`src/rtl/pe_inject_ni_pkg.sv`:
```
// Shared flit format and per-VC packet state for the PE injection interface.
package pe_inject_ni_pkg;
  localparam int DATAW    = 31;  // flit MSB index
  localparam int VCHW     = 0;   // VC id MSB index
  localparam int TYPE_MSB = 31;
  localparam int TYPE_LSB = 30;

  typedef enum logic [1:0] {
    TYPE_BODY     = 2'd0,
    TYPE_HEAD     = 2'd1,
    TYPE_TAIL     = 2'd2,
    TYPE_HEADTAIL = 2'd3
  } flit_type_e;

  typedef enum logic {IDLE = 1'b0, PKT = 1'b1} vc_state_e;
endpackage

```
`src/rtl/pe_inject_ni_if.sv`:
```
// PE-facing send handshake plus router-facing flit/credit bus of the NI.
interface pe_inject_ni_if import pe_inject_ni_pkg::*; #(parameter int VCH = 2);
  logic           req;
  logic           grt;
  logic [DATAW:0] idata;
  logic           ivalid;
  logic [VCHW:0]  ivch;
  logic [DATAW:0] odata;
  logic           ovalid;
  logic [VCHW:0]  ovch;
  logic [VCH-1:0] icredit;

  modport master (output req, idata, ivalid, ivch, icredit,
                  input  grt, odata, ovalid, ovch);
  modport slave  (input  req, idata, ivalid, ivch, icredit,
                  output grt, odata, ovalid, ovch);
endinterface

```
`src/rtl/pe_inject_ni_fifo.sv`:
```
// Per-VC synchronous FIFO; reads are combinational from the head slot, no write bypass.
module ni_vc_fifo #(
  parameter int W     = 32,
  parameter int DEPTH = 4,
  localparam int AW   = $clog2(DEPTH)
) (
  input  logic         clk,
  input  logic         rst,
  input  logic         wr_en,
  input  logic [W-1:0] wdata,
  input  logic         rd_en,
  output logic [W-1:0] rdata,
  output logic         full,
  output logic         empty,
  output logic [AW:0]  free
);
  localparam logic [AW:0] DEPTH_W = (AW+1)'(DEPTH);

  logic [W-1:0] mem [DEPTH];
  logic [AW:0]  wr_ptr, rd_ptr, count;

  // Extra pointer bit distinguishes full from empty.
  assign count = wr_ptr - rd_ptr;
  assign full  = count == DEPTH_W;
  assign empty = count == '0;
  assign free  = DEPTH_W - count;
  assign rdata = mem[rd_ptr[AW-1:0]];

  always_ff @(posedge clk) begin
    if (rst) begin
      wr_ptr <= '0;
      rd_ptr <= '0;
    end else begin
      if (wr_en) wr_ptr <= wr_ptr + 1'b1;
      if (rd_en) rd_ptr <= rd_ptr + 1'b1;
    end
  end

  always_ff @(posedge clk) begin
    if (wr_en) mem[wr_ptr[AW-1:0]] <= wdata;
  end
endmodule

```
`src/rtl/pe_inject_ni.sv`:
```
// Local-port injection NI: grants the PE, buffers flits per VC, forwards round-robin under credits.
module pe_inject_ni import pe_inject_ni_pkg::*; #(
  parameter int VCH     = 2,
  parameter int DEPTH   = 4,
  parameter int CREDITS = 4,
  localparam int FW     = $clog2(DEPTH) + 1,
  localparam int CW     = $clog2(CREDITS + 1),
  localparam int PW     = (VCH > 1) ? $clog2(VCH) : 1
) (
  input  logic        clk,
  input  logic        rst,
  pe_inject_ni_if.slave ni,
  output logic [15:0] pkt_cnt,
  output logic        err
);
  logic [VCH-1:0][DATAW:0] rdata;
  logic [VCH-1:0][FW-1:0]  free;
  logic [VCH-1:0][CW-1:0]  credit;
  logic [VCH-1:0]          full, empty, wr, rd, elig;
  vc_state_e               state [VCH];
  logic [PW-1:0]           rr, win;
  logic                    send, roomy, drop, in_start;
  flit_type_e              in_type, out_type;

  // Two free slots per VC absorb flits the PE already has in flight.
  always_comb begin
    roomy = 1'b1;
    for (int v = 0; v < VCH; v++)
      if (free[v] < FW'(2)) roomy = 1'b0;
  end
  assign ni.grt = ni.req && roomy;

  assign in_type  = flit_type_e'(ni.idata[TYPE_MSB:TYPE_LSB]);
  assign in_start = (in_type == TYPE_HEAD) || (in_type == TYPE_HEADTAIL);
  assign out_type = flit_type_e'(rdata[win][TYPE_MSB:TYPE_LSB]);
  assign drop     = ni.ivalid && !(|wr);

  for (genvar v = 0; v < VCH; v++) begin : g_vc
    // A full FIFO still accepts when it is being read in the same cycle.
    assign wr[v]   = ni.ivalid && (int'(ni.ivch) == v) && (!full[v] || rd[v]);
    assign rd[v]   = send && (int'(win) == v);
    assign elig[v] = !empty[v] && (credit[v] != '0);

    ni_vc_fifo #(.W(DATAW + 1), .DEPTH(DEPTH)) u_fifo (
      .clk   (clk),
      .rst   (rst),
      .wr_en (wr[v]),
      .wdata (ni.idata),
      .rd_en (rd[v]),
      .rdata (rdata[v]),
      .full  (full[v]),
      .empty (empty[v]),
      .free  (free[v])
    );
  end

  // Scan from the highest offset down so the closest eligible VC after rr wins.
  always_comb begin
    send = 1'b0;
    win  = rr;
    for (int i = VCH - 1; i >= 0; i--) begin
      if (elig[(int'(rr) + i) % VCH]) begin
        send = 1'b1;
        win  = PW'((int'(rr) + i) % VCH);
      end
    end
  end

  always_ff @(posedge clk) begin
    if (rst) begin
      ni.odata  <= '0;
      ni.ovalid <= 1'b0;
      ni.ovch   <= '0;
      pkt_cnt   <= '0;
      err       <= 1'b0;
      rr        <= '0;
      for (int v = 0; v < VCH; v++) begin
        credit[v] <= CW'(CREDITS);
        state[v]  <= IDLE;
      end
    end else begin
      ni.ovalid <= send;
      if (send) begin
        ni.odata <= rdata[win];
        ni.ovch  <= (VCHW+1)'(win);
        rr       <= PW'((int'(win) + 1) % VCH);
        if (out_type == TYPE_TAIL || out_type == TYPE_HEADTAIL) pkt_cnt <= pkt_cnt + 1'b1;
      end
      if (drop) err <= 1'b1;
      for (int v = 0; v < VCH; v++) begin
        // Mis-sequenced flits are kept; the FSM resynchronises to the flit type.
        if (wr[v]) begin
          if ((state[v] == PKT) == in_start) err <= 1'b1;
          state[v] <= (in_type == TYPE_HEAD || in_type == TYPE_BODY) ? PKT : IDLE;
        end
        if (rd[v] && !ni.icredit[v]) begin
          credit[v] <= credit[v] - 1'b1;
        end else if (ni.icredit[v] && !rd[v]) begin
          if (credit[v] == CW'(CREDITS)) err <= 1'b1;
          else                           credit[v] <= credit[v] + 1'b1;
        end
      end
    end
  end
endmodule

```
`src/flat_wrapper.sv`:
```
// flat-port wrapper written by rule: the top's interface ports become plain ports
module pe_inject_ni_flat import pe_inject_ni_pkg::*;
#(
  parameter int VCH     = 2,
  parameter int DEPTH   = 4,
  parameter int CREDITS = 4,
  localparam int FW     = $clog2(DEPTH) + 1,
  localparam int CW     = $clog2(CREDITS + 1),
  localparam int PW     = (VCH > 1) ? $clog2(VCH) : 1
)
  (clk, rst, pkt_cnt, err, ni_req, ni_idata, ni_ivalid, ni_ivch, ni_icredit, ni_grt, ni_odata, ni_ovalid, ni_ovch);
  pe_inject_ni_if #(.VCH(VCH)) ni_i ();
  input  logic clk;
  input  logic rst;
  output logic [15:0] pkt_cnt;
  output logic err;
  input wire logic [$bits(ni_i.req)-1:0] ni_req;
  input wire logic [$bits(ni_i.idata)-1:0] ni_idata;
  input wire logic [$bits(ni_i.ivalid)-1:0] ni_ivalid;
  input wire logic [$bits(ni_i.ivch)-1:0] ni_ivch;
  input wire logic [$bits(ni_i.icredit)-1:0] ni_icredit;
  output wire logic [$bits(ni_i.grt)-1:0] ni_grt;
  output wire logic [$bits(ni_i.odata)-1:0] ni_odata;
  output wire logic [$bits(ni_i.ovalid)-1:0] ni_ovalid;
  output wire logic [$bits(ni_i.ovch)-1:0] ni_ovch;
  assign ni_i.req = ni_req;
  assign ni_i.idata = ni_idata;
  assign ni_i.ivalid = ni_ivalid;
  assign ni_i.ivch = ni_ivch;
  assign ni_i.icredit = ni_icredit;
  assign ni_grt = ni_i.grt;
  assign ni_odata = ni_i.odata;
  assign ni_ovalid = ni_i.ovalid;
  assign ni_ovch = ni_i.ovch;
  pe_inject_ni #(.VCH(VCH), .DEPTH(DEPTH), .CREDITS(CREDITS)) u_core (.clk(clk), .rst(rst), .ni(ni_i), .pkt_cnt(pkt_cnt), .err(err));
endmodule
```
`config.mk`:
```
export PLATFORM = ihp-sg13g2
export DESIGN_NAME = pe_inject_ni_flat
export DESIGN_NICKNAME = d
export VERILOG_FILES = /design/src/rtl/pe_inject_ni_pkg.sv /design/src/rtl/pe_inject_ni_if.sv /design/src/rtl/pe_inject_ni_fifo.sv /design/src/rtl/pe_inject_ni.sv /design/src/flat_wrapper.sv
export SDC_FILE = /design/constraint.sdc
export NUM_CORES = 1
export LEC_CHECK = 0
export ABC_AREA = 0
export BUFFER_PORTS_ARGS = -buffer_cell sg13g2_buf_2
export CAP_MARGIN = 40
export CORE_MARGIN = 24
export CORE_UTILIZATION = 40
export CTS_BUF_LIST = sg13g2_buf_4 sg13g2_buf_8 sg13g2_buf_16
export DETAILED_ROUTE_END_ITERATION = 7
export GPL_TIMING_DRIVEN = 0
export PLACE_DENSITY = 0.63
export SYNTH_ARGS = -nofsm -noshare
export SYNTH_HDL_FRONTEND = slang
export SYNTH_SLANG_ARGS = --single-unit
```
`constraint.sdc`:
```
create_clock -name clk -period 1.72 [get_ports clk]
set_clock_uncertainty 0.1 [all_clocks]
set_input_delay 0.258 -clock clk [delete_from_list [all_inputs] [get_ports clk]]
set_output_delay 0.258 -clock clk [all_outputs]
set_load 0.01 [all_outputs]
```
==> impl_metrics.json, run 1 <==
{
  "status": "finished with violations",
  "violations": "setup timing",
  "rsz0062_at_grt": "true",
  "nFillCells": 3460,
  "drc": 0,
  "finalSetupViolCount": 239,
  "crit_type": "reg -> reg",
  "setup_ws_ns": -0.166,
  "clk-insertion-delay-late_ns": 0.32,
  "place_hpwl_mm": 39.7,
  "die_height_um": 312,
  "pre_cts_slack_ns": -0.847,
  "numCtsBuffers": 51,
  "drtIter0Drc": 384,
  "grt_max_degree": 9,
  "drv_slew": 0,
  "dieArea_um2": 97300,
  "start_kind": "register",
  "syn_area_um2": 27900,
  "die_w_um": 312,
  "cts_buffer_depth": 3,
  "mostFrequentLayoutCells": "tiehi (332), dfrbpq_1 (323), mux2_1 (264), buf_1 (143), buf_16 (104)",
  "p_leak_nw": 2300,
  "post-route-period-util_pct": 110,
  "antenna_found_initial": 0,
  "h-tree-depth": 3,
  "power_density_nw_per_um2": 702,
  "via_per_inst": 5.80,
  "overflow": 0,
  "drive_above_1_share_pct": 17.1,
  "well_tap_count": 0,
  "cts_tree": "done",
  "synth.ff_latch_count": 332,
  "cts.sinks": 332,
  "period_minus_slack_ns": 1.89,
  "syn2layout_area_growth_pct": 33.6,
  "grt_pass1_wl_mm": 82.8,
  "crit_arrival_ns": 1.99,
  "final-instance-count-excl-fill": 1715,
  "max-cap-violations": 0,
  "avgSynthCellArea_um2": 25.2,
  "metal2Wirelength_mm": 31.1,
  "synth_cell_types": 32,
  "synth_warnings": 1,
  "root_buffer": "buf_8",
  "hp-class": "in -> reg",
  "place_area_um2": 31300,
  "clkSlewWorstSetupHoldPaths_ns": 0.03,
  "slew_headroom_pct": 84.9,
  "initial_core_util_pct": 40.5,
  "wire_per_inst_um": 32.9,
  "utilization_pct": 54.2,
  "max_freq_mhz": 530,
  "first_pass_iters": 4,
  "crit_fanout": 6,
  "final_common_cell": "tiehi",
  "core_um2": 68700,
  "grt_usage_pct": 7.41,
  "fin_nets": 1749,
  "drv_fanout": 0,
  "cp.required_ns": 1.82,
  "synthCells": 1104,
  "num_vias": 9952,
  "startpoint": "u_core.g_vc[1].u_fifo.rd_ptr[0]",
  "detail-route-antenna-nets": 0,
  "num_rows": 69,
  "port_buffers": 57,
  "grt_pass1_vias": 10666,
  "hp-start": "ni_idata[30]",
  "hold_viol_final": 0,
  "tns_ns": -18.64,
  "tightest_slew_ns": 0.378,
  "peakVddDrop_v": 0.0104,
  "worstSetupEndpointType": "register",
  "dpl.cell_count": 1557,
  "r2r_start": "u_core.g_vc[1].u_fifo.rd_ptr[0]",
  "metal3_length_mm": 24.6,
  "yosysSeqAreaShare_pct": 58.4,
  "gp_congestion": 0.490,
  "num_antenna_cells": 0,
  "final_area_um2": 37200,
  "drt_wl_total_mm": 56.4,
  "io_pins": 91,
  "wl_metal4_um": 643
}
sequential cells by signal, indices dropped and copies added, names as in the netlist, 2 cells and up, named ones only:
name                       count
u_core.g_vc.u_fifo.mem       256
u_core.ni.odata               32
u_core.pkt_cnt                16
u_core.credit                  6
u_core.g_vc.u_fifo.rd_ptr      6
u_core.g_vc.u_fifo.wr_ptr      6
u_core.state                   2
worst paths after layout:
| check | slack (ns) | end | cells past startpoint |
|---|---|---|---|
| min | 0.07 | u_core.g_vc[0].u_fifo.mem[1][30] | 2 |
| min reg2reg | 0.20 | u_core.ni.odata[5] | 2 |
| max reg2reg | -0.17 | u_core.g_vc[0].u_fifo.mem[3][0] | 13 |
| max | -0.17 | u_core.g_vc[0].u_fifo.mem[3][0] | 13 |
metrics by stage:
step	hold slack, ns	power, mW
floorplan	0.186	16.6
global placement	0.184	18.0
detailed placement	0.190	18.3
CTS	0.0415	25.8
global route	0.0406	27.1
finish	0.0655	26.1
cell type report:
| cell class | count | area (µm²) | share of cell area (%) |
|---|---|---|---|
| Clock inverter | 1 | 10.9 | 0.0292 |
| Buffer | 108 | 1830 | 4.93 |
| Multi-Input combinational cell | 642 | 10400 | 27.9 |
| Timing Repair Buffer | 232 | 3850 | 10.3 |
| Tie cell | 332 | 2410 | 6.47 |
| Inverter | 11 | 59.9 | 0.161 |
| Clock buffer | 57 | 2390 | 6.42 |
| Sequential cell | 332 | 16300 | 43.7 |
routing by layer:
layer / track usage [%] / share of wire, %
Metal3: 11.9 / 44
Metal2: 18.3 / 55
Metal5: 0 / 0.0035
Metal4: 0.0566 / 1.1
report_power, final:
group	internal (mW)	switching [mW]
logic	3.37	2.67
clock network	4.42	2.33
registers	12.7	0.582
total	20.5	5.58
worst max-delay path, cell delays in order, from the launching register on:
cell and delay (ns):
dfrbpq_1 0.18, buf_8 0.08, xnor2_1 0.11, nand3_1 0.15, buf_1 0.11, a221oi_1 0.12, buf_2 0.11, o21ai_1 0.11
buf_8 0.11, nor3_2 0.12, buf_8 0.13, buf_1 0.09, buf_8 0.08, mux2_1 0.15
repair_timing:
action | CTS | global route
hold buffers | 0 | 0
resized for setup | 237 | 72
setup endpoints to repair | 322 | 313
pin swaps | 32 | 28
setup buffers | 80 | 48
cell families (layout without fill, tap and decap cells):
| logic type | Yosys count | count (layout) | synth area share (%) |
|---|---|---|---|
| XOR/XNOR | 18 | 18 | 0.938 |
| AND/OR/NAND/NOR | 199 | 199 | 6.55 |
| AO/OA/AOI/OAI | 97 | 97 | 3.41 |
| buffers and inverters | 129 | 409 | 4.75 |
| other | 1 | 332 | 0.0260 |
| multiplexers | 328 | 328 | 25.9 |
| flip-flops | 332 | 332 | 58.4 |
cell usage after synthesis:
library cell,n,area [µm²]
and2_1,4,36.3
buf_2,16,145
nor2b_1,13,118
and4_1,3,43.5
o21ai_1,23,209
buf_1,76,552
mux2_1,264,4790
nand4_1,7,76.2
buf_4,5,72.6
nor2_1,41,298
or3_1,14,178
nand2b_1,6,54.4
or4_1,2,29.0
xor2_1,7,102
tiehi,1,7.26
a21oi_1,45,408
nor4_1,13,142
nand2_1,37,269
or2_1,9,81.6
a221oi_1,5,72.6
xnor2_1,11,160
a22oi_1,24,260
dfrbpq_1,332,16300
and3_1,3,38.1
mux4_1,64,2440
buf_8,21,495
nor2_2,2,21.8
nor3_1,27,245
nor3_2,4,65.3
inv_1,11,59.9
nand3b_1,1,12.7
nand3_1,13,118
(Power assumes the default switching activity.)
==> run 2, diff against run 1 <==
--- a/config.mk
+++ b/config.mk
@@ -13,7 +13,7 @@
 export CTS_BUF_LIST = sg13g2_buf_4 sg13g2_buf_8 sg13g2_buf_16
 export DETAILED_ROUTE_END_ITERATION = 7
 export GPL_TIMING_DRIVEN = 0
-export PLACE_DENSITY = 0.63
+export PLACE_DENSITY = 0.68
 export SYNTH_ARGS = -nofsm -noshare
 export SYNTH_HDL_FRONTEND = slang
 export SYNTH_SLANG_ARGS = --single-unit
==> impl_metrics.json, run 2 (synthesized netlist as in run 1, its figures left out) <==
{
  "crit_type": "reg -> reg",
  "clkSlewWorstSetupHoldPaths_ns": 0.03,
  "fin_hold_ws_ns": 0.0893,
  "final_common_cell": "tiehi",
  "status": "finished with violations",
  "num_antenna_cells": 0,
  "nFillCells": 3417,
  "place_area_um2": 31300,
  "place_hpwl_mm": 39.5,
  "drv_slew": 0,
  "grt_max_degree": 9,
  "max-cap-violations": 0,
  "dpl.cell_count": 1557,
  "hold_buffers": 0,
  "slew_headroom_pct": 84.9,
  "finalSetupViolCount": 257,
  "detail-route-antenna-nets": 0,
  "power_density_nw_per_um2": 701,
  "fin_nets": 1741,
  "num_rows": 69,
  "die_w_um": 312,
  "period_minus_slack_ns": 1.84,
  "post-route-period-util_pct": 107,
  "well_tap_count": 0,
  "h-tree-depth": 3,
  "drtIter0Drc": 561,
  "crit_arrival_ns": 1.94,
  "cp.required_ns": 1.82,
  "mostFrequentLayoutCells": "tiehi (332), dfrbpq_1 (325), mux2_1 (264), buf_1 (132), buf_16 (111)",
  "cts.sinks": 332,
  "first_pass_iters": 5,
  "overflow": 0,
  "root_buffer": "buf_8",
  "grt_pass1_vias": 10748,
  "hp-class": "in -> reg",
  "tns_ns": -20.54,
  "core_um2": 68700,
  "peakVddDrop_v": 0.0160,
  "drc": 0,
  "numCtsBuffers": 51,
  "initial_core_util_pct": 40.5,
  "violations": "setup timing",
  "drv_fanout": 0,
  "num_vias": 10200,
  "largest_reg_flops": 256,
  "tightest_slew_ns": 0.378,
  "utilization_pct": 54.3,
  "port_buffers": 57,
  "drive_above_1_share_pct": 17.2,
  "grt_usage_pct": 7.54,
  "wire_per_inst_um": 34.1,
  "via_per_inst": 5.98,
  "max_freq_mhz": 544,
  "antenna_found_initial": 0,
  "cts_tree": "done",
  "p_leak_nw": 2320,
  "syn2layout_area_growth_pct": 33.8,
  "crit_fanout": 5,
  "final-instance-count-excl-fill": 1707,
  "io_pins": 91,
  "hold_viol_final": 0,
  "die_height_um": 312,
  "drt_wl_total_mm": 58.2,
  "rsz0062_at_grt": "true",
  "clk-insertion-delay-late_ns": 0.32,
  "grt_pass1_wl_mm": 84.2,
  "cts_buffer_depth": 3,
  "final_area_um2": 37300,
  "dieArea_um2": 97300,
  "gp_congestion": 0.487,
  "start_kind": "register",
  "setup_ws_ns": -0.120,
  "worstSetupEndpointType": "register"
}
==> run 2: worst paths after layout <==
| path | slack (ns) | depth (start not counted) | start | end |
|---|---|---|---|---|
| worst max register to register | -0.12 | 13 | u_core.g_vc[1].u_fifo.rd_ptr[1] | u_core.g_vc[0].u_fifo.mem[1][2] |
| worst min register to register | 0.19 | 2 | u_core.ni.odata[2] | u_core.ni.odata[2] |
| worst min-delay path | 0.09 | 2 | ni_idata[30] | u_core.g_vc[0].u_fifo.mem[1][30] |
| worst max-delay path | -0.12 | 13 | u_core.g_vc[1].u_fifo.rd_ptr[1] | u_core.g_vc[0].u_fifo.mem[1][2] |
==> run 2: layout make-up <==
type	count	area (µm²)	area share [%]
plain buffers	109	1870	5.02
clock buffers	57	2390	6.41
clock inverters	1	10.9	0.0292
inverters	11	63.5	0.170
multi-input cells	642	10400	27.9
flip-flops and latches	332	16300	43.7
tie cells	332	2410	6.46
repair buffers	223	3880	10.4
==> run 2: per-layer routing <==
layer / part of all wire [%] / track usage [%] / wire length [µm]
Metal2: 55 / 19.1 / 32200
Metal5: 0 / 0 / 0
Metal3: 42 / 11.7 / 24500
Metal4: 2.5 / 0.109 / 1480
==> run 2: report_power, final <==
part / internal [mW] / switching [mW]
clock network: 4.42 / 2.37
registers: 12.7 / 0.603
logic: 3.37 / 2.65
==> run 2: timing repair <==
item                                   in CTS  in global routing
setup endpoints to repair                 316                312
setup buffers                              67                 46
pin swaps                                  25                 45
endpoints found under the hold margin       0                  0
gates resized for setup                   215                 80
==> run 2: stage by stage <==
step / power [mW] / worst slack, ns
final: 26.2 / -0.120
after global routing: 27.1 / -0.238
after CTS: 25.6 / -0.142
after detailed placement: 18.3 / -0.772
after global placement: 18.0 / -0.342
after floorplan: 16.6 / 0.0327
==> run 2: critical path, cell delays in order (launching register included) <==
cell and delay (ns):
dfrbpq_1 0.18, buf_8 0.08, xnor2_1 0.10, nand3_1 0.15
a221oi_1 0.18, buf_2 0.12, o21ai_1 0.11, buf_8 0.11
buf_2 0.09, nor2_2 0.07, buf_8 0.11, buf_2 0.09
buf_8 0.07, mux2_1 0.15
==> run 3, diff against run 2 <==
--- a/config.mk
+++ b/config.mk
@@ -8,12 +8,13 @@
 export ABC_AREA = 0
 export BUFFER_PORTS_ARGS = -buffer_cell sg13g2_buf_2
 export CAP_MARGIN = 40
-export CORE_MARGIN = 24
+export CORE_MARGIN = 30
 export CORE_UTILIZATION = 40
 export CTS_BUF_LIST = sg13g2_buf_4 sg13g2_buf_8 sg13g2_buf_16
 export DETAILED_ROUTE_END_ITERATION = 7
 export GPL_TIMING_DRIVEN = 0
 export PLACE_DENSITY = 0.68
+export SETUP_SLACK_MARGIN = 0.05
 export SYNTH_ARGS = -nofsm -noshare
 export SYNTH_HDL_FRONTEND = slang
 export SYNTH_SLANG_ARGS = --single-unit
==> impl_metrics.json, run 3 (synthesized netlist as in run 1, its figures left out) <==
{
  "peakVddDrop_v": 0.0173,
  "drv_slew": 0,
  "num_antenna_cells": 0,
  "tightest_slew_ns": 0.379,
  "pre_cts_slack_ns": -0.795,
  "top_layer_used": "Metal5",
  "crit_arrival_ns": 1.97,
  "nFillCells": 3310,
  "grt_max_degree": 9,
  "h-tree-depth": 3,
  "overflow": 0,
  "fin_nets": 1750,
  "setup_ws_ns": -0.153,
  "p_leak_nw": 2320,
  "dieArea_um2": 105000,
  "mostFrequentLayoutCells": "tiehi (332), dfrbpq_1 (327), mux2_1 (264), buf_1 (134), buf_16 (123)",
  "worstSetupEndpointType": "register",
  "cts.sinks": 332,
  "rsz0062_at_grt": "true",
  "max_freq_mhz": 534,
  "drv_fanout": 0,
  "via_per_inst": 5.91,
  "io_pins": 91,
  "start_kind": "register",
  "power_density_nw_per_um2": 706,
  "port_buffers": 57,
  "final-instance-count-excl-fill": 1716,
  "period_minus_slack_ns": 1.87,
  "drtIter0Drc": 413,
  "grt_pass1_wl_mm": 85.1,
  "metal3_length_mm": 24.6,
  "well_tap_count": 0,
  "utilization_pct": 54.8,
  "crit_fanout": 8,
  "violations": "setup timing",
  "hold_viol_final": 0,
  "fin_hold_ws_ns": 0.0633,
  "num_vias": 10150,
  "core_um2": 68700,
  "wl_metal4_mm": 1.36,
  "grt_usage_pct": 7.18,
  "largest_reg_flops": 256,
  "syn2layout_area_growth_pct": 35.3,
  "max-cap-violations": 0,
  "num_rows": 69,
  "die_height_um": 324,
  "first_pass_iters": 5,
  "drc": 0,
  "place_hpwl_mm": 40.8,
  "die_w_um": 324,
  "slew_headroom_pct": 84.9,
  "drt_wl_total_mm": 58.7,
  "detail-route-antenna-nets": 0,
  "clkSlewWorstSetupHoldPaths_ns": 0.03,
  "root_buffer": "buf_8",
  "antenna_found_initial": 0,
  "gp_congestion": 0.497,
  "cts_buffer_depth": 3,
  "dpl.cell_count": 1557,
  "metal2Wirelength_mm": 32.7,
  "grt_pass1_vias": 10772,
  "final_common_cell": "tiehi",
  "cp.required_ns": 1.82,
  "status": "finished with violations",
  "initial_core_util_pct": 40.5,
  "post-route-period-util_pct": 109,
  "drive_above_1_share_pct": 17.0,
  "clk-insertion-delay-late_ns": 0.33,
  "hold_buffers": 0,
  "finalSetupViolCount": 280,
  "hp-class": "in -> reg",
  "cts_tree": "done",
  "numCtsBuffers": 51,
  "wire_per_inst_um": 34.2,
  "crit_type": "reg -> reg"
}
-- run 3: cell types whose count changed in the layout (fill, tap and decap cells not counted), sizes merged --
| cell | delta |
|---|---|
| buf | +9 |
-- run 3: per-layer routing --
metal,vias to the layer above,GRT usage [%]
Metal4,2,0.258
Metal5,-,0
Metal3,156,11.0
Metal1,5233,-
Metal2,4759,18.2
-- run 3: stage by stage --
| step | power (mW) | TNS, ns | instance area (µm²) |
|---|---|---|---|
| 4_1_cts | 26.2 | -10.11 | 37000 |
| 5_1_grt | 27.5 | -45.68 | 37700 |
| 6_report | 26.6 | -20.75 | 37700 |
| 2_1_floorplan | 16.6 | 0 | 30300 |
| 3_5_place_dp | 18.3 | -162.72 | 31300 |
| 3_3_place_gp | 18.0 | -58.43 | 30800 |
-- run 3: area by class of cell --
cell class,count,area (µm²),share of cell area (%)
inverters,11,59.9,0.159
flip-flops and latches,332,16300,43.2
plain buffers,115,2110,5.60
clock inverters,1,10.9,0.0289
clock buffers,57,2390,6.34
tie cells,332,2410,6.39
repair buffers,226,4080,10.8
multi-input cells,642,10400,27.5
-- run 3: report_power, final --
group / switching, mW / internal, mW
clock: 2.36 / 4.42
combinational: 2.75 / 3.74
sequential: 0.600 / 12.7
total: 5.71 / 20.9
-- run 3: path summary, 6_finish.rpt --
path                                                    endpoint  cells after the start                            start  slack (ns)
worst min register to register                u_core.ni.odata[6]                      2               u_core.ni.odata[6]        0.19
worst max register to register  u_core.g_vc[1].u_fifo.mem[0][20]                     12  u_core.g_vc[0].u_fifo.wr_ptr[0]       -0.15
worst min-delay path            u_core.g_vc[0].u_fifo.mem[1][30]                      2                     ni_idata[30]        0.06
worst max-delay path            u_core.g_vc[1].u_fifo.mem[0][20]                     12  u_core.g_vc[0].u_fifo.wr_ptr[0]       -0.15
-- run 3: worst max-delay path, cell delays in order (launching register included) --
cell and delay [ns]:
dfrbpq_1 0.18, buf_8 0.08, nor2b_2 0.09, or4_1 0.22, a221oi_1 0.22, o21ai_1 0.09, buf_2 0.09, buf_8 0.08
nor3_2 0.13, buf_8 0.13, buf_16 0.08, buf_16 0.07, mux2_1 0.16
-- run 3: what timing repair did --
item                                    CTS  global route
resized for setup                       238            55
endpoints found under the setup margin  325           321
pin swaps                                54            18
setup buffers                            85            30
